File: src/rtl/bus_monitor.sv
// Passive monitor for the CPU to data_bus interface. It tracks the run state, the
// cycle and access counters, watchpoint hits, fault capture and a read-data signature.
module bus_monitor #(
    parameter int                 ADDR_W    = 64,
    parameter int                 DATA_W    = 64,
    parameter int                 NUM_WATCH = 4,
    parameter int                 CNT_W     = 32,
    parameter logic [ADDR_W-1:0]  END_ADDR  = ADDR_W'(64'h0000_0000_0000_FFFF),
    parameter int                 TIMEOUT   = 1000000
) (
    input  logic                        clk,
    input  logic                        rst,
    input  logic                        start,
    input  logic                        clear,
    input  logic                        bus_valid,
    input  logic                        rw,
    input  logic [ADDR_W-1:0]           addr,
    input  logic [DATA_W-1:0]           read,
    input  logic [DATA_W-1:0]           write,
    input  logic                        exception,
    input  logic [NUM_WATCH*ADDR_W-1:0] watch_addr,
    input  logic [NUM_WATCH-1:0]        watch_en,
    output logic                        running,
    output logic                        done,
    output logic                        fault,
    output logic                        timeout,
    output logic [CNT_W-1:0]            cycle_cnt,
    output logic [CNT_W-1:0]            access_cnt,
    output logic [NUM_WATCH-1:0]        hit_mask,
    output logic [3:0]                  first_hit,
    output logic [ADDR_W-1:0]           fault_addr,
    output logic [DATA_W-1:0]           signature
);

    typedef enum logic [1:0] {IDLE, RUN, DONE, FAULT} state_t;

    localparam logic [CNT_W-1:0] CNT_MAX = '1;
    localparam logic [CNT_W-1:0] TO_LAST = CNT_W'(TIMEOUT - 1);

    state_t               state;
    logic [NUM_WATCH-1:0] match;
    logic [3:0]           low_idx;
    logic [DATA_W-1:0]    sig_next;
    logic                 unused_bits;

    // Write data is only carried on the port for a future trace extension.
    assign unused_bits = ^write;

    always_comb begin
        match   = '0;
        low_idx = '0;
        for (int i = NUM_WATCH - 1; i >= 0; i--) begin
            match[i] = watch_en[i] && (addr == watch_addr[i*ADDR_W +: ADDR_W]);
            if (match[i]) low_idx = 4'(i);
        end
        sig_next = {signature[DATA_W-2:0], signature[DATA_W-1]} ^ read;
    end

    always_ff @(posedge clk) begin
        if (rst || clear) begin
            state      <= IDLE;
            running    <= 1'b0;
            done       <= 1'b0;
            fault      <= 1'b0;
            timeout    <= 1'b0;
            cycle_cnt  <= '0;
            access_cnt <= '0;
            hit_mask   <= '0;
            first_hit  <= '0;
            fault_addr <= '0;
            signature  <= '1;
        end else begin
            case (state)
                IDLE: begin
                    if (start) begin
                        state      <= RUN;
                        running    <= 1'b1;
                        timeout    <= 1'b0;
                        cycle_cnt  <= '0;
                        access_cnt <= '0;
                        hit_mask   <= '0;
                        first_hit  <= '0;
                        fault_addr <= '0;
                        signature  <= '1;
                    end
                end
                RUN: begin
                    if (cycle_cnt != CNT_MAX) cycle_cnt <= cycle_cnt + 1'b1;
                    if (bus_valid) begin
                        if (access_cnt != CNT_MAX) access_cnt <= access_cnt + 1'b1;
                        if (!rw) signature <= sig_next;
                        hit_mask <= hit_mask | match;
                        if (hit_mask == '0 && match != '0) first_hit <= low_idx;
                    end
                    // Exception outranks end-of-run, which outranks the timeout.
                    if (bus_valid && exception) begin
                        state      <= FAULT;
                        running    <= 1'b0;
                        fault      <= 1'b1;
                        timeout    <= 1'b0;
                        fault_addr <= addr;
                    end else if (bus_valid && addr == END_ADDR) begin
                        state   <= DONE;
                        running <= 1'b0;
                        done    <= 1'b1;
                    end else if (cycle_cnt == TO_LAST) begin
                        state      <= FAULT;
                        running    <= 1'b0;
                        fault      <= 1'b1;
                        timeout    <= 1'b1;
                        fault_addr <= '0;
                    end
                end
                default: ;
            endcase
        end
    end

endmodule
File: config.mk
export PLATFORM = asap7
export DESIGN_NAME = bus_monitor
export DESIGN_NICKNAME = d
export VERILOG_FILES = /design/src/rtl/bus_monitor.sv
export SDC_FILE = /design/constraint.sdc
export NUM_CORES = 1
export LEC_CHECK = 0
export ABC_AREA = 0
export BUFFER_PORTS_ARGS = -buffer_cell BUFx2_ASAP7_75t_R
export CORE_AREA = 1 1 21.8 22
export CORNER = BC
export DETAILED_ROUTE_END_ITERATION = 7
export DIE_AREA = 0 0 22.8 23
export PLACE_DENSITY = 0.79
export SYNTH_ARGS = -nofsm -noshare
export SYNTH_HDL_FRONTEND = slang
export SYNTH_SLANG_ARGS = --single-unit
File: constraint.sdc
# times in ps, capacitances in fF
create_clock -name clk -period 420 [get_ports clk]
set_input_delay 84 -clock clk [delete_from_list [all_inputs] [get_ports clk]]
set_output_delay 84 -clock clk [all_outputs]
set_load 3 [all_outputs]
File: asap7_excerpts/config.mk
# From asap7/config.mk (excerpt)
# The design's config.mk overrides what is set with ?=.
export DONT_USE_CELLS          = *x1p*_ASAP7* *xp*_ASAP7*
export DONT_USE_CELLS          += SDF* ICG*
export MIN_ROUTING_LAYER       ?= M2
export MIN_CLK_ROUTING_LAYER   ?= M4
export MAX_ROUTING_LAYER       ?= M7
File: asap7_excerpts/tech.lef
# From asap7/lef/asap7_tech_1x_201209.lef (excerpt)
LAYER M2
  TYPE ROUTING ;
  DIRECTION HORIZONTAL ;
  WIDTH 0.018 ;
  PITCH 0.045 0.036 ;
END M2
LAYER M3
  TYPE ROUTING ;
  DIRECTION VERTICAL ;
  PITCH 0.036 ;
  WIDTH 0.018 ;
END M3
LAYER M4
  TYPE ROUTING ;
  DIRECTION HORIZONTAL ;
  PITCH 0.048 ;
  WIDTH 0.024 ;
END M4
LAYER M5
  TYPE ROUTING ;
  DIRECTION VERTICAL ;
  PITCH 0.048 ;
  WIDTH 0.024 ;
END M5
LAYER M6
  TYPE ROUTING ;
  DIRECTION HORIZONTAL ;
  PITCH 0.064 ;
  WIDTH 0.032 ;
END M6
LAYER M7
  TYPE ROUTING ;
  DIRECTION VERTICAL ;
  PITCH 0.064 ;
  WIDTH 0.032 ;
  TYPE ROUTING ;
  DIRECTION VERTICAL ;
END M7
# From asap7/lef/asap7sc7p5t_28_R_1x_220121a.lef (excerpt)
SITE asap7sc7p5t
  CLASS CORE ;
  SIZE 0.054 BY 0.270 ;
END asap7sc7p5t
File: asap7_excerpts/setRC.tcl
# From asap7/setRC.tcl (excerpt)
# Resistance in kohm and capacitance in fF, per um of wire. Final timing uses extracted values instead.
set_layer_rc -layer M2 -resistance 4.62311E-02 -capacitance 1.84542E-01
set_layer_rc -layer M3 -resistance 3.63251E-02 -capacitance 1.53955E-01
set_layer_rc -layer M4 -resistance 2.03083E-02 -capacitance 1.89434E-01
set_layer_rc -layer M5 -resistance 1.93005E-02 -capacitance 1.71593E-01
set_layer_rc -layer M6 -resistance 1.18619E-02 -capacitance 1.76146E-01
set_layer_rc -layer M7 -resistance 1.25311E-02 -capacitance 1.47030E-01
set_wire_rc -signal -resistance 3.23151E-02 -capacitance 1.73323E-01
set_wire_rc -clock -resistance 5.13971E-02 -capacitance 1.44549E-01
File: asap7_excerpts/cells.lib
/* An excerpt, not the whole library; the values are those that the flow read. It holds, for a
   selection of cell families, the type with the most total area after synthesis (run 1). Some cells
   of the worst setup path after layout (run 1) are included. Some of that path's arcs have their
   delay table, with only the index points near the path's slews and loads. Where several tables fit
   an arc's edges, the slowest sets its delay; tables that set no delay on this path are left out.
   The other tables are samples, cut to their first index points. Units and nominal conditions, the
   same in each file, are given once. Everything else is left out. */
/* asap7/lib/NLDM/asap7sc7p5t_AO_RVT_FF_nldm_211120.lib.gz */
library (asap7sc7p5t_AO_RVT_FF_nldm_211120) {
  delay_model : table_lookup;
  capacitive_load_unit (1,ff);
  leakage_power_unit : "1pW";
  time_unit : "1ps";
  voltage_unit : "1V";
  nom_temperature : 0;
  nom_voltage : 0.77;
  operating_conditions (PVT_0P77V_0C) {
    process : 1;
    temperature : 0;
    voltage : 0.77;
  }
  lu_table_template (delay_template_7x7_x1) {
    variable_1 : input_net_transition;
    variable_2 : total_output_net_capacitance;
  }
  cell (AO21x1_ASAP7_75t_R) {
    area : 0.08748;
    pin (Y) {
      direction : output;
      function : "(A1 * A2) + (B)";
      timing () {
        related_pin : "B";
        timing_sense : positive_unate;
        timing_type : combinational;
        when : "(!A1 * A2)";
        cell_rise (delay_template_7x7_x1) {
          index_1 ("10, 20, 40");
          index_2 ("0.72, 1.44");
          values ( \
            "11.8318, 13.9384", \
            "13.9533, 16.1035", \
            "16.7949, 18.9545" \
          );
        }
      }
    }
    pin (A1) {
      direction : input;
      capacitance : 0.620008;
      rise_capacitance : 0.620008;
      fall_capacitance : 0.611597;
    }
    pin (A2) {
      direction : input;
      capacitance : 0.634173;
      rise_capacitance : 0.634173;
      fall_capacitance : 0.634001;
    }
    pin (B) {
      direction : input;
      capacitance : 0.634463;
      rise_capacitance : 0.626818;
      fall_capacitance : 0.634463;
    }
  }
  cell (AO22x1_ASAP7_75t_R) {
    area : 0.13122;
    leakage_power () {
      value : 71.8776;
    }
    pin (Y) {
      direction : output;
      function : "(A1 * A2) + (B1 * B2)";
    }
    pin (A1) {
      direction : input;
      capacitance : 0.415121;
      rise_capacitance : 0.415121;
      fall_capacitance : 0.414887;
    }
    pin (A2) {
      direction : input;
      capacitance : 0.451093;
      rise_capacitance : 0.445555;
      fall_capacitance : 0.451093;
    }
    pin (B1) {
      direction : input;
      capacitance : 0.439486;
      rise_capacitance : 0.439486;
      fall_capacitance : 0.434294;
    }
    pin (B2) {
      direction : input;
      capacitance : 0.466129;
      rise_capacitance : 0.466129;
      fall_capacitance : 0.465552;
    }
  }
}
/* asap7/lib/NLDM/asap7sc7p5t_INVBUF_RVT_FF_nldm_220122.lib.gz */
library (asap7sc7p5t_INVBUF_RVT_FF_nldm_211120) {
  lu_table_template (delay_template_7x7_x1) {
    variable_1 : input_net_transition;
    variable_2 : total_output_net_capacitance;
  }
  cell (BUFx6f_ASAP7_75t_R) {
    area : 0.1458;
    pin (Y) {
      direction : output;
      function : "A";
      timing () {
        related_pin : "A";
        timing_sense : positive_unate;
        timing_type : combinational;
        cell_rise (delay_template_7x7_x1) {
          index_1 ("40, 80, 160");
          index_2 ("5.76, 11.52, 23.04, 46.08");
          values ( \
            "20.5212, 23.5191, 28.9429, 39.4394", \
            "25.1298, 28.2278, 33.6601, 44.03", \
            "30.8306, 34.1025, 39.6278, 50.11" \
          );
        }
      }
    }
    pin (A) {
      direction : input;
      capacitance : 1.33316;
      rise_capacitance : 1.33316;
      fall_capacitance : 1.32962;
    }
  }
  cell (INVx1_ASAP7_75t_R) {
    area : 0.04374;
    leakage_power () {
      value : 32.6162;
    }
    pin (Y) {
      direction : output;
      function : "!A";
    }
    pin (A) {
      direction : input;
      capacitance : 0.683716;
      rise_capacitance : 0.683678;
      fall_capacitance : 0.683716;
    }
  }
}
/* asap7/lib/NLDM/asap7sc7p5t_OA_RVT_FF_nldm_211120.lib.gz */
library (asap7sc7p5t_OA_RVT_FF_nldm_211120) {
  lu_table_template (delay_template_7x7_x1) {
    variable_1 : input_net_transition;
    variable_2 : total_output_net_capacitance;
  }
  cell (OAI21x1_ASAP7_75t_R) {
    area : 0.11664;
    pin (Y) {
      direction : output;
      function : "(!A1 * !A2) + (!B)";
      timing () {
        related_pin : "A1";
        timing_sense : negative_unate;
        timing_type : combinational;
        cell_rise (delay_template_7x7_x1) {
          index_1 ("20, 40");
          index_2 ("2.88, 5.76");
          values ( \
            "17.9575, 25.3339", \
            "23.2044, 31.831" \
          );
        }
      }
    }
    pin (A1) {
      direction : input;
      capacitance : 1.23921;
      rise_capacitance : 1.23921;
      fall_capacitance : 1.22492;
    }
    pin (A2) {
      direction : input;
      capacitance : 1.07892;
      rise_capacitance : 1.07761;
      fall_capacitance : 1.07892;
    }
    pin (B) {
      direction : input;
      capacitance : 1.37889;
      rise_capacitance : 1.37827;
      fall_capacitance : 1.37889;
    }
  }
}
/* asap7/lib/NLDM/asap7sc7p5t_SIMPLE_RVT_FF_nldm_211120.lib.gz */
library (asap7sc7p5t_SIMPLE_RVT_FF_nldm_250407) {
  lu_table_template (delay_template_7x7) {
    variable_1 : input_net_transition;
    variable_2 : total_output_net_capacitance;
  }
  power_lut_template (power_template_7x7) {
    variable_1 : input_transition_time;
    variable_2 : total_output_net_capacitance;
  }
  cell (AND2x2_ASAP7_75t_R) {
    area : 0.08748;
    pin (Y) {
      direction : output;
      function : "(A * B)";
      timing () {
        related_pin : "B";
        timing_sense : positive_unate;
        timing_type : combinational;
        cell_rise (delay_template_7x7) {
          index_1 ("10, 20");
          index_2 ("1.44, 2.88");
          values ( \
            "16.0074, 18.5079", \
            "18.674, 21.1732" \
          );
        }
      }
    }
    pin (A) {
      direction : input;
      capacitance : 0.565527;
      rise_capacitance : 0.565527;
      fall_capacitance : 0.554236;
    }
    pin (B) {
      direction : input;
      capacitance : 0.577011;
      rise_capacitance : 0.576139;
      fall_capacitance : 0.577011;
    }
  }
  cell (OR5x1_ASAP7_75t_R) {
    area : 0.11664;
    pin (Y) {
      direction : output;
      function : "(A) + (B) + (C) + (D) + (E)";
      timing () {
        related_pin : "A";
        timing_sense : positive_unate;
        timing_type : combinational;
        cell_fall (delay_template_7x7) {
          index_1 ("40, 80");
          index_2 ("2.88, 5.76");
          values ( \
            "41.723, 50.2192", \
            "49.1674, 57.8134" \
          );
        }
      }
    }
    pin (A) {
      direction : input;
      capacitance : 0.56734;
      rise_capacitance : 0.56734;
      fall_capacitance : 0.565436;
    }
    pin (B) {
      direction : input;
      capacitance : 0.522478;
      rise_capacitance : 0.511084;
      fall_capacitance : 0.522478;
    }
    pin (C) {
      direction : input;
      capacitance : 0.520474;
      rise_capacitance : 0.508527;
      fall_capacitance : 0.520474;
    }
    pin (D) {
      direction : input;
      capacitance : 0.52088;
      rise_capacitance : 0.508005;
      fall_capacitance : 0.52088;
    }
    pin (E) {
      direction : input;
      capacitance : 0.561649;
      rise_capacitance : 0.547954;
      fall_capacitance : 0.561649;
    }
  }
  cell (XOR2x2_ASAP7_75t_R) {
    area : 0.16038;
    cell_leakage_power : 157.72;
    leakage_power () {
      value : 157.72;
    }
    pin (Y) {
      direction : output;
      function : "(A * !B) + (!A * B)";
      internal_power () {
        related_pin : "B";
        rise_power (power_template_7x7) {
          index_1 ("5, 10");
          index_2 ("1.44, 2.88, 5.76");
          values ( \
            "1.3127, 1.32641, 1.34903", \
            "1.30027, 1.31675, 1.33465" \
          );
        }
      }
    }
    pin (A) {
      direction : input;
      capacitance : 0.995826;
      rise_capacitance : 0.918719;
      fall_capacitance : 0.995826;
    }
    pin (B) {
      direction : input;
      capacitance : 1.08174;
      rise_capacitance : 1.08174;
      fall_capacitance : 1.0752;
    }
  }
}
/* asap7/lib/NLDM/asap7sc7p5t_SEQ_RVT_FF_nldm_220123.lib */
library (asap7sc7p5t_SEQ_RVT_FF_nldm_220123) {
  lu_table_template (delay_template_7x7) {
    variable_1 : input_net_transition;
    variable_2 : total_output_net_capacitance;
  }
  power_lut_template (passive_power_template_7x1) {
    variable_1 : input_transition_time;
  }
  cell (DFFHQNx1_ASAP7_75t_R) {
    area : 0.2916;
    leakage_power () {
      value : 150.698;
    }
    pin (QN) {
      direction : output;
      function : "IQN";
      timing () {
        related_pin : "CLK";
        timing_sense : non_unate;
        timing_type : rising_edge;
        cell_fall (delay_template_7x7) {
          index_1 ("5, 10, 20");
          index_2 ("5.76, 11.52");
          values ( \
            "50.4255, 65.2031", \
            "51.954, 66.7169", \
            "54.6668, 69.46" \
          );
        }
      }
    }
    pin (CLK) {
      direction : input;
      capacitance : 0.52201;
      rise_capacitance : 0.517449;
      fall_capacitance : 0.52201;
      internal_power () {
        when : "(!D * !QN)";
        fall_power (passive_power_template_7x1) {
          index_1 ("5, 10, 20");
          values ( \
            "0.729938, 0.724046, 0.718802" \
          );
        }
      }
    }
    pin (D) {
      direction : input;
      capacitance : 0.62135;
      rise_capacitance : 0.62135;
      fall_capacitance : 0.619256;
    }
    ff (IQN,IQNN) {
      clocked_on : "CLK";
      next_state : "!D";
    }
  }
}
# The excerpt's cells in the synthesized netlist (run 1)
# synth_cells_by_type
cell	n	total_area_um2
DFFHQNx1	204	59.486
XOR2x2	173	27.746
AO22x1	135	17.715
INVx1	329	14.390
OR5x1	31	3.616
AO21x1	40	3.499
OAI21x1	18	2.100
AND2x2	17	1.487
BUFx6f	3	0.437
other types (29)	712	73.950
all cells	1662	204.426

# Slew, load and delay along the final worst setup path (run 1)
# With extracted wires. A load is pins plus wire; the timer also models wire resistance, so a delay can differ from the table's value at that load.
# layout_launch
path_type	register -> register
launch_clk_at_ps	75.5
# layout_path_arcs
cell	arc	edge_in_out	input_wire_delay_ps	in_slew_ps	fanout	output_load_fF	cell_delay_ps
DFFHQNx1	CLK -> QN	rise -> fall	0.0	13.1	7	5.93	53.0
OR5x1	A -> Y	fall -> fall	0.3	40.1	5	4.30	45.5
OR5x1	E -> Y	fall -> fall	0.8	31.6	7	6.54	53.5
OR5x1	E -> Y	fall -> fall	1.2	42.5	4	3.78	47.0
OR5x1	E -> Y	fall -> fall	0.8	28.7	5	4.43	47.4
OAI21x1	A1 -> Y	fall -> rise	0.7	32.4	6	5.55	28.5
BUFx6f	A -> Y	rise -> rise	0.6	41.7	21	19.17	25.3
AO21x1	B -> Y	rise -> rise	4.1	28.3	2	1.41	17.1
AND2x2	B -> Y	rise -> rise	0.1	13.0	1	0.73	15.6
OA21x2	A1 -> Y	rise -> rise	0.0	6.6	1	0.89	15.3
# layout_capture
t_arrival_ps	432.6
required_time_ps	488.1
setup_slack_ps	55.6

==> results of run 1 <==
[per-layer routing]
layer / GRT usage / vias up / wire (um)
M7: 0 / - / 0
M6: 0 / 2 / 31
M5: 0.06953 / 42 / 573
M4: 0.1251 / 529 / 1681
M3: 0.3063 / 2285 / 3263
M2: 0.3606 / 10050 / 2456
M1: - / 6823 / -
[cells in the mapped netlist (all sizes together), types with 2 or more instances]
| cell type | n | share of area |
|---|---|---|
| INV | 329 | 0.070 |
| DFFHQN | 204 | 0.29 |
| XOR2 | 173 | 0.14 |
| AO22 | 135 | 0.087 |
| OR4 | 107 | 0.053 |
| NOR2 | 103 | 0.044 |
| NAND2 | 91 | 0.039 |
| BUF | 84 | 0.031 |
| OA21 | 62 | 0.031 |
| OA22 | 60 | 0.043 |
| OAI22 | 48 | 0.034 |
| AND3 | 43 | 0.018 |
| AO21 | 40 | 0.017 |
| OR3 | 33 | 0.014 |
| OR5 | 31 | 0.018 |
| AO221 | 20 | 0.014 |
| AND2 | 18 | 0.0080 |
| OAI21 | 18 | 0.010 |
| AOI21 | 15 | 0.0086 |
| OR2 | 11 | 0.0047 |
| NOR3 | 6 | 0.0047 |
| OA211 | 6 | 0.0034 |
| AOI211 | 5 | 0.0043 |
| AND4 | 4 | 0.0020 |
| XNOR2 | 4 | 0.0031 |
| AO32 | 3 | 0.0017 |
| OA222 | 2 | 0.0017 |
| OA31 | 2 | 0.0021 |
[power groups by stage]
stage	clock [uW]	sequential [uW]	combinational, uW
floorplan	0	764	263
global placement	0	764	412
detailed placement	0	765	414
CTS	744	741	416
global route	771	740	432
finish	744	740	425
[final timing paths]
kind | from | to | slack [ps]
max reg2reg | cycle_cnt[0] | cycle_cnt[24] | 56
max | cycle_cnt[0] | cycle_cnt[24] | 56
min reg2reg | hit_mask[2] | hit_mask[2] | 37
min | hit_mask[2] | hit_mask[2] | 37
[critical path: stages (launching register included)]
cell	delay (ps)
DFFHQNx1	53
OR5x1	46
OR5x1	54
OR5x1	47
OR5x1	47
OAI21x1	29
BUFx6f	25
AO21x1	17
AND2x2	16
OA21x2	15
[area by class of cell]
cell class,count,share of cell area
multi-input cells,1044,0.4871
flip-flops and latches,204,0.2333
repair buffers,608,0.1757
inverters,329,0.05645
clock buffers,43,0.02848
well taps,154,0.01761
clock inverters,3,0.001029
tie cells,2,0.0003431
[stage by stage]
| stage | instance area [um^2] | hold slack, ps | utilization | instances | setup slack, ps |
|---|---|---|---|---|---|
| floorplan | 204.5 | 35.29 | - | 1663 | 93.35 |
| global placement | 247.4 | 36.32 | 0.5739 | 2341 | 54.84 |
| detailed placement | 247.4 | 36.62 | 0.5739 | 2341 | 52.57 |
| CTS | 254.9 | 36.93 | 0.5914 | 2387 | 61.70 |
| global route | 254.9 | 37.08 | 0.5914 | 2387 | 49.27 |
| finish | 254.9 | 36.56 | 0.5914 | 2387 | 55.56 |
[cells by family (layout without fill, tap and decap cells)]
family	count (synthesis)	in the layout	synth area share
other cells	1	2	0.0002140
xor+xnor	177	177	0.1389
simple gates	447	447	0.2063
compound gates	420	420	0.2618
buf+inv	413	983	0.1018
flops	204	204	0.2910
[sequential cells by signal (all words and copies together), names as in the netlist]
signal,cells
cycle_cnt,32
done,1
access_cnt,32
signature,64
running,1
state,2
hit_mask,4
fault,1
first_hit,2
timeout,1
fault_addr,64
[placed cells by master, fill, tap and decap left out, types with 4 or more instances in the layout]
cell and instances:
OA22x2 60, AOI211x1 5, OR5x1 31, NOR2x1 101, OAI21x1 18, XOR2x2 173, OA21x2 62, BUFx4f 7
NOR3x1 6, OR3x1 33, OA211x2 6, BUFx3 7, BUFx12 7, BUFx2 599, AO22x1 135, OAI22x1 48
OR2x2 10, BUFx6f 5, AOI21x1 15, AND2x2 17, AO21x1 40, NAND2x1 91, AND4x1 4, BUFx8 22
INVx1 329, AND3x1 43, OR4x1 107, DFFHQNx1 204, AO221x1 20, XNOR2x2 4
==> impl_results.md, run 1 <==
* Share of synthesized flip-flops with an asynchronous set or reset at 0
* Total number of H-tree levels at 1
* Initial core utilization at 0.4742
* Post-CTS Hold Buffers at 0
* Clk buf depth at 3
* P_int at about 1400 uW
* Hpwl dp at 6484 um
* WL final at about 8000 um
* Seq/Total Area, Yosys at 0.2910
* Hold crit path type: flop to flop
* Clock latency on the worst-skew pair at 77 ps
* Comb power frac at 0.222
* Fill cells at roughly 2300
* Critical path data required time at a little under 500 ps
* Iter 0 DRT Violations at 479
* Clock Skew at about 7 ps
* CP arrival at ~430 ps
* Cell leakage power at around 0.16 uW
* Sw Share at 0.2689
* Final Hold Viols at 0
* Total core area at roughly 430 um^2
* Register share of total power at 0.388
* Hold path depth at 1
* Sink Count at 204
* Global-route wire length before repair at roughly 11000 um
* Critical Path Start Type: flop
* Clock slew at reported path FFs at ~13 ps
* Routed WL per cell at 3.354 um
* Placement row count at a little under 80
* Crit path kind: flop to flop
* Top-Level Pins at around 660
* Synth Warn # at 1
* Post-route DRC at 0
* Psw at 513.4 uW
* # diodes at 0
* Cells after Synth at 1662
* Routability cong. at approximately 0.76
* CTS tree: done
* Largest net degree at the start of global routing at 67
* Fin Setup TNS at 0 ps
* Total CTS buffers at 25
* Final Cycle Share at 0.8677
* Outcome: complete, no violations
* Die W at ~23 um
* Worst slew pin tran at roughly 150 ps
* Post-route minimum period at between 300 and 400 ps
* Slew HR at 0.5231
* Area of the multi-input gates at roughly 120 um^2
* GRT Util Overall at 0.1735
* Max-slew violations at 0
* Worst-case reg-to-reg path depth at 9
* CP max FO at 21
* PwrDens at between 7000 and 8000 nW/um^2
* Die footprint at 524.4 um^2
* Final ANT Viol Nets at 0
* Unique masters post-synth at 38
* Die height at 23 um
* Syn avg cell area at approximately 0.12 um^2
* Vias at just under 20000
* Drt first pass iters at 5
* CP Capture Type: flop
* Setup Fix Bufs, Post-CTS at 0
* Post-Syn Area at a little over 200 um^2
* Total power at approximately 1900 uW
* Ratio of cells with drive above 1 in the final layout at 0.4460
* Input/output buffers at 596
* Most used flip-flop cell after synthesis: DFFHQNx1
* Final setup violation count at 0
* Worst vdd ir at between 3 and 4 mV
* Area delta synth->final at 24.71%
* CTS root buf: BUFx4
* Reg area at about 60 um^2
* Final #Nets at 2673
* Clock share of power at 0.390
* Via density at 8.264
* Resize count post-CTS at 0
* FF+latch count, synth at slightly above 200
* Max-Cap Viols at 0
* Fmax at ~2700 MHz
* Gr ovfl total at 0
* Vias in the first global route at roughly 18000
* RSZ-0062 raised after global routing: false
(Power assumes the default switching activity.)
==> run 2: changes to the inputs <==
CELL_PAD_IN_SITES_DETAIL_PLACEMENT = 1   (was not set)
CELL_PAD_IN_SITES_GLOBAL_PLACEMENT = 1   (was not set)
CORE_AREA = not set   (was 1 1 21.8 22)
CORE_MARGIN = 1   (was not set)
CORE_UTILIZATION = 38   (was not set)
CTS_CLUSTER_DIAMETER = 20   (was not set)
DIE_AREA = not set   (was 0 0 22.8 23)
PLACE_DENSITY = 0.84   (was 0.79)
RECOVER_POWER = 50   (was not set)
==> run 2 against run 1 <==
Final cell count about the same. Fmax fell by 0.80%. First-iteration DRC count down 14%. Via count fell by 1.4%. Critical path type unchanged.
==> impl_results.md, run 2 (synthesis results as in run 1) <==
* CP arrival at 422 ps
* Post-CTS Hold Buffers at 0
* Crit path cell chain: OR5x1 -> OR5x1 -> OR5x1 -> OR5x1 -> OAI21x1 -> BUFx6f -> AO21x1 -> AND2x2 -> OA21x2
* Slowest-stage cell, CP: DFFHQNx1
* WL M4 at roughly 1400 um
* WL M3 at 3654 um
* Placement row count at 85
* Ratio of cells with drive above 1 in the final layout at 0.4415
* R2r setup slk at 53 ps
* Max-slew violations at 0
* # diodes at 0
* Psw at a little under 500 uW
* Final setup violation count at 0
* Iter 0 DRT Violations at 410
* DP Worst Slack at between 50 and 60 ps
* Max-Cap Viols at 0
* CP Capture Type: flop
* Vias in the first global route at roughly 18000
* Area delta synth->final at 24.06%
* Worst Path Buf+Inv at 1
* Final Hold Viols at 0
* Sink Count at about 200
* Fin Setup TNS at 0 ps
* Commonest non-fill, non-tap cell in the layout: BUFx2
* Total core area at 531.7 um^2
* Post-route DRC at 0
* Die footprint at approximately 630 um^2
* Initial core utilization at 0.3845
* Final Instance Area at 253.6 um^2
* Sw Share at 0.2761
* Register share of total power at 0.414
* Top-Level Pins at 663
* CTS root buf: BUFx8
* Hpwl dp at 7130 um
* Resize count post-CTS at 0
* Routed WL per cell at around 3.6 um
* Slew HR at 0.5776
* Largest net degree at the start of global routing at 65
* Outcome: complete, no violations
* Drt first pass iters at 4
* Crit path kind: flop to flop
* Fmax at 2722 MHz
* Routability cong. at between 0.6 and 0.7
* Final #Nets at roughly 2700
* Total CTS buffers at 13
* Vias at between 15000 and 20000
* Comb power frac at 0.240
* Hold crit path type: flop to flop
* Clk buf depth at 3
* Most frequent CP cell: OR5x1
* Post-route minimum period at approximately 370 ps
* Die height at roughly 25 um
* Final Cycle Share at 0.8747
* Largest regs: fault_addr (64), signature (64)
* Top cell family by delay on the critical path: simple AND/OR/NAND/NOR gates
* WL final at 8683 um
* Total number of H-tree levels at 1
* Die W at approximately 25 um
* Clock share of power at 0.345
* Setup Fix Bufs, Post-CTS at 0
* Worst slew pin tran at between 100 and 150 ps
* Via density at just over 8
* Total power at between 1500 and 2000 uW
* PwrDens at between 7000 and 8000 nW/um^2
* Wl on M2 at between 2000 and 3000 um
* RSZ-0062 raised after global routing: false
* Global-route wire length before repair at ~12000 um
* Gr ovfl total at 0
* Post-DP Area at approximately 250 um^2
* Critical path data required time at between 400 and 500 ps
* Post-route worst setup slack at 52.61 ps
* Worst vdd ir at 3.343 mV
* Critical Path Start Type: flop
* Clock slew at reported path FFs at 14 ps
* Clock latency on the worst-skew pair at roughly 62 ps
* Critical Path Max Stage Delay at 55 ps
* CTS tree: done
* Cell leakage power at around 0.16 uW
* P_int at roughly 1300 uW
* Clock Skew at 5.420 ps
* Final core utilization at 0.4770
* CP max FO at 21
* GRT Util Overall at 0.1571
* Input/output buffers at around 600
* Most frequent cells in the layout: BUFx2, INVx1, DFFHQNx1
* Final ANT Viol Nets at 0
## run 2: cell types whose count changed in the layout (fill, tap and decap cells not counted), sizes merged
cell,before,now
BUF,651,636
INV,332,329
## run 2: metrics by stage
| step | instances | hold slack [ps] |
|---|---|---|
| after floorplan | 1663 | 35.29 |
| after global placement | 2364 | 36.40 |
| after detailed placement | 2364 | 36.91 |
| after CTS | 2385 | 37.18 |
| after global routing | 2385 | 38.66 |
| final | 2385 | 36.91 |
## run 2: layout make-up
class	count	area [um^2]
clock buffer	21	5.249
fill	3696	278.0
inverter	329	14.39
multi-input combinational	1044	124.2
sequential	204	59.49
tap	170	4.957
tie	2	0.08748
timing repair buffer	615	45.27
## run 2: per-layer routing
metal  vias to the layer above  GRT usage  part of all wire
M7                           -   0.002098            0.0015
M6                           8          0           0.00012
M5                          10    0.06347             0.072
M4                         483    0.09393              0.16
M3                        1876     0.2837              0.42
M2                       10280     0.3347              0.34
M1                        6800          -                 -
## run 2: power groups by stage
stage,Clock (uW),Combinational [uW],Sequential (uW)
2_1_floorplan,0,263,764
3_3_place_gp,0,417,765
3_5_place_dp,0,420,765
4_1_cts,620,422,740
5_1_grt,640,439,738
6_report,617,429,740
## run 2: final timing paths
check                from            end  depth (start not counted)
min reg2reg   hit_mask[0]    hit_mask[0]                          1
max reg2reg  cycle_cnt[0]  cycle_cnt[24]                          9
min           hit_mask[0]    hit_mask[0]                          1
max          cycle_cnt[0]  cycle_cnt[24]                          9
==> run 3: changes to the inputs <==
ABC_AREA = 1   (was 0)
CORE_UTILIZATION = 41   (was 38)
==> run 3 against run 2 <==
Fmax decreased by 2.7%. Non-clock buffer count increased by 27. Core utilization increased by 0.48 points. Cell area increased by 37%. Sequential power increased by 4.2%. Clock-buffer cell count decreased by 2. Critical endpoint is now fault_addr[29].
==> impl_results.md, run 3 <==
* Fill cells at between 5000 and 6000
* Final ANT Viol Nets at 0
* Resize count post-CTS at 0
* Register share of total power at 0.342
* Drt first pass iters at 4
* Reg area at 59.49 um^2
* Vias at 26460
* Area of the multi-input gates at roughly 210 um^2
* Total CTS buffers at 14
* Placement row count at 99
* Die height at 29.00 um
* WL M4 at about 1900 um
* Cells after Synth at about 2700
* Commonest non-fill, non-tap cell in the layout: BUFx2
* R2R Path End: fault_addr[29]
* PwrDens at ~6500 nW/um^2
* Hold_sp: timeout
* Total core area at 720.3 um^2
* Gr ovfl total at 0
* Input/output buffers at 596
* CTS root buf: BUFx8
* Vias in the first global route at approximately 24000
* CP max FO at 24
* Worst slew pin tran at about 230 ps
* Top-Level Pins at between 600 and 700
* Post-route minimum period at 377.6 ps
* Area delta synth->final at 16.08%
* # diodes at 0
* FF+latch count, synth at 204
* Worst-case reg-to-reg path depth at 10
* Post-synth top area share at 0.1990
* Most used flip-flop cell after synthesis: DFFHQNx1
* Psw at just over 800 uW
* Clock share of power at 0.287
* Largest net degree at the start of global routing at 85
* Hold worst-path end: timeout
* Clock Skew at ~5.9 ps
* Global-route wire length before repair at roughly 16000 um
* R2r setup slk at roughly 42 ps
* Clock slew at reported path FFs at about 14 ps
* Share of synthesized flip-flops with an asynchronous set or reset at 0
* Fmax at around 2600 MHz
* Setup Fix Bufs, Post-CTS at 0
* CP Capture Type: flop
* Unique masters post-synth at 43
* CP arrival at 428 ps
* Clk buf depth at 3
* Cell leakage power at 0.2193 uW
* Worst vdd ir at ~5.5 mV
* Count leader, synth: NAND2x1
* Hold path depth at 1
* Top post-synthesis cells by area: DFFHQNx1, NAND2x1, NOR2x1
* Critical path data required time at ~470 ps
* Clock latency on the worst-skew pair at roughly 66 ps
* Hpwl dp at ~9500 um
* Post-route DRC at 0
* Cell taking the most area after synthesis: DFFHQNx1
* Post-synth top cells: NAND2x1, INVx1, NOR2x1
* Outcome: complete, no violations
* Sink Count at between 200 and 250
* Worst R2R Start: state[1]
* WL M3 at between 5000 and 6000 um
* Total number of H-tree levels at 1
* WL final at 11550 um
* Max-Cap Viols at 0
* Hold crit path type: flop to flop
* Routed WL per cell at 3.360 um
* Max-slew violations at 0
* Highest routed metal layer: M7
* Die footprint at ~840 um^2
* Final Cycle Share at 0.8990
* Fin Setup TNS at 0 ps
* Slew HR at 0.2807
* Final #Nets at 3642
* Crit path kind: flop to flop
* Initial core utilization at 0.4151
* Die W at roughly 29 um
* Post-Syn Area at 299.0 um^2
* Ratio of cells with drive above 1 in the final layout at 0.3138
* CTS tree: done
* Synth Warn # at 1
* Critical Path Start Type: flop
* Post-route worst setup slack at 42.43 ps
* Via density at 7.696
* Syn avg cell area at roughly 0.11 um^2
* Iter 0 DRT Violations at about 430
* DP Worst Slack at ~75 ps
* Largest regs: fault_addr (64), signature (64)
* Final setup violation count at 0
* Final Hold Viols at 0
* Routability cong. at approximately 0.69
* Seq/Total Area, Yosys at 0.1990
* Post-CTS Hold Buffers at 0
* Comb power frac at 0.371
* RSZ-0062 raised after global routing: false
* Sw Share at 0.3623
* GRT Util Overall at 0.1597
* Final core utilization at 0.4818
* P_int at around 1400 uW
* Most frequent cells in the layout: BUFx2, NAND2x1, INVx1
* Wl on M2 at approximately 3600 um
## run 3: changes by cell type in the layout (fill, tap and decap cells not counted), sizes merged, moves of 29 or more
cell   before  now
OAI21      18  202
XNOR2       4  113
NOR2      103  284
AO22      135    4
NAND3       0   75
AOI21      15  142
AOI22       1   69
INV       329  443
OA22       60    1
XOR2      173   63
NAND2      91  566
OR5        31    2
AND4        4   51
OR4       107   28
## run 3: layout make-up
class,instances,area share
Tap cell,248,0.02084
Tie cell,2,0.0002521
Sequential cell,204,0.1714
Multi-Input combinational cell,1877,0.5955
Inverter,442,0.05634
Clock inverter,4,0.003235
Clock buffer,19,0.01437
Timing Repair Buffer,642,0.1381
## run 3: kinds of logic after synthesis
| family | Yosys count | synth area share |
|---|---|---|
| simple gates | 1129 | 0.3652 |
| other cells | 1 | 0.0001463 |
| buf+inv | 594 | 0.1103 |
| xor+xnor | 176 | 0.09442 |
| compound gates | 572 | 0.2309 |
| flops | 204 | 0.1990 |
## run 3: worst max-delay path: stages (launching register included)
cell and delay, ps:
DFFHQNx1 53, INVx2 17, NOR2x1 53, BUFx3 48, INVx3 29, NOR2x1 20
OAI21x1 21, NAND2x2 42, BUFx3 42, OAI21x1 13, AOI21x1 11
## run 3: layer usage
metal	GRT usage	up-vias
M5	0.04934	16
M7	0	-
M4	0.08419	525
M6	0	2
M3	0.3217	2288
M2	0.3255	14140
M1	-	9483
## run 3: power groups by stage
stage	Combinational, uW	Sequential (uW)	Clock (uW)
after floorplan	623	793	0
after global placement	821	795	0
after detailed placement	825	795	0
after CTS	827	772	651
after global routing	858	771	671
final	835	771	647
## run 3: how the worst max path moves through the flow
stage	cells past startpoint	endpoint	start	slack, ps
after floorplan	10	fault_addr[29]	addr[52]	131
after global placement	10	fault_addr[24]	state[1]	78
after detailed placement	10	fault_addr[24]	state[1]	75
after CTS	10	fault_addr[29]	state[1]	68
after global routing	10	fault_addr[22]	state[1]	28
final	10	fault_addr[29]	state[1]	42
## run 3: per-stage QoR
stage | cell area, um^2 | instances | power (uW) | hold WS (ps)
after CTS | 347.3 | 3438 | 2250 | 36.64
after floorplan | 299.0 | 2677 | 1415 | 35.13
final | 347.0 | 3438 | 2253 | 36.35
after global routing | 347.0 | 3438 | 2300 | 38.49
after detailed placement | 341.2 | 3415 | 1620 | 36.41
after global placement | 341.2 | 3415 | 1616 | 36.37
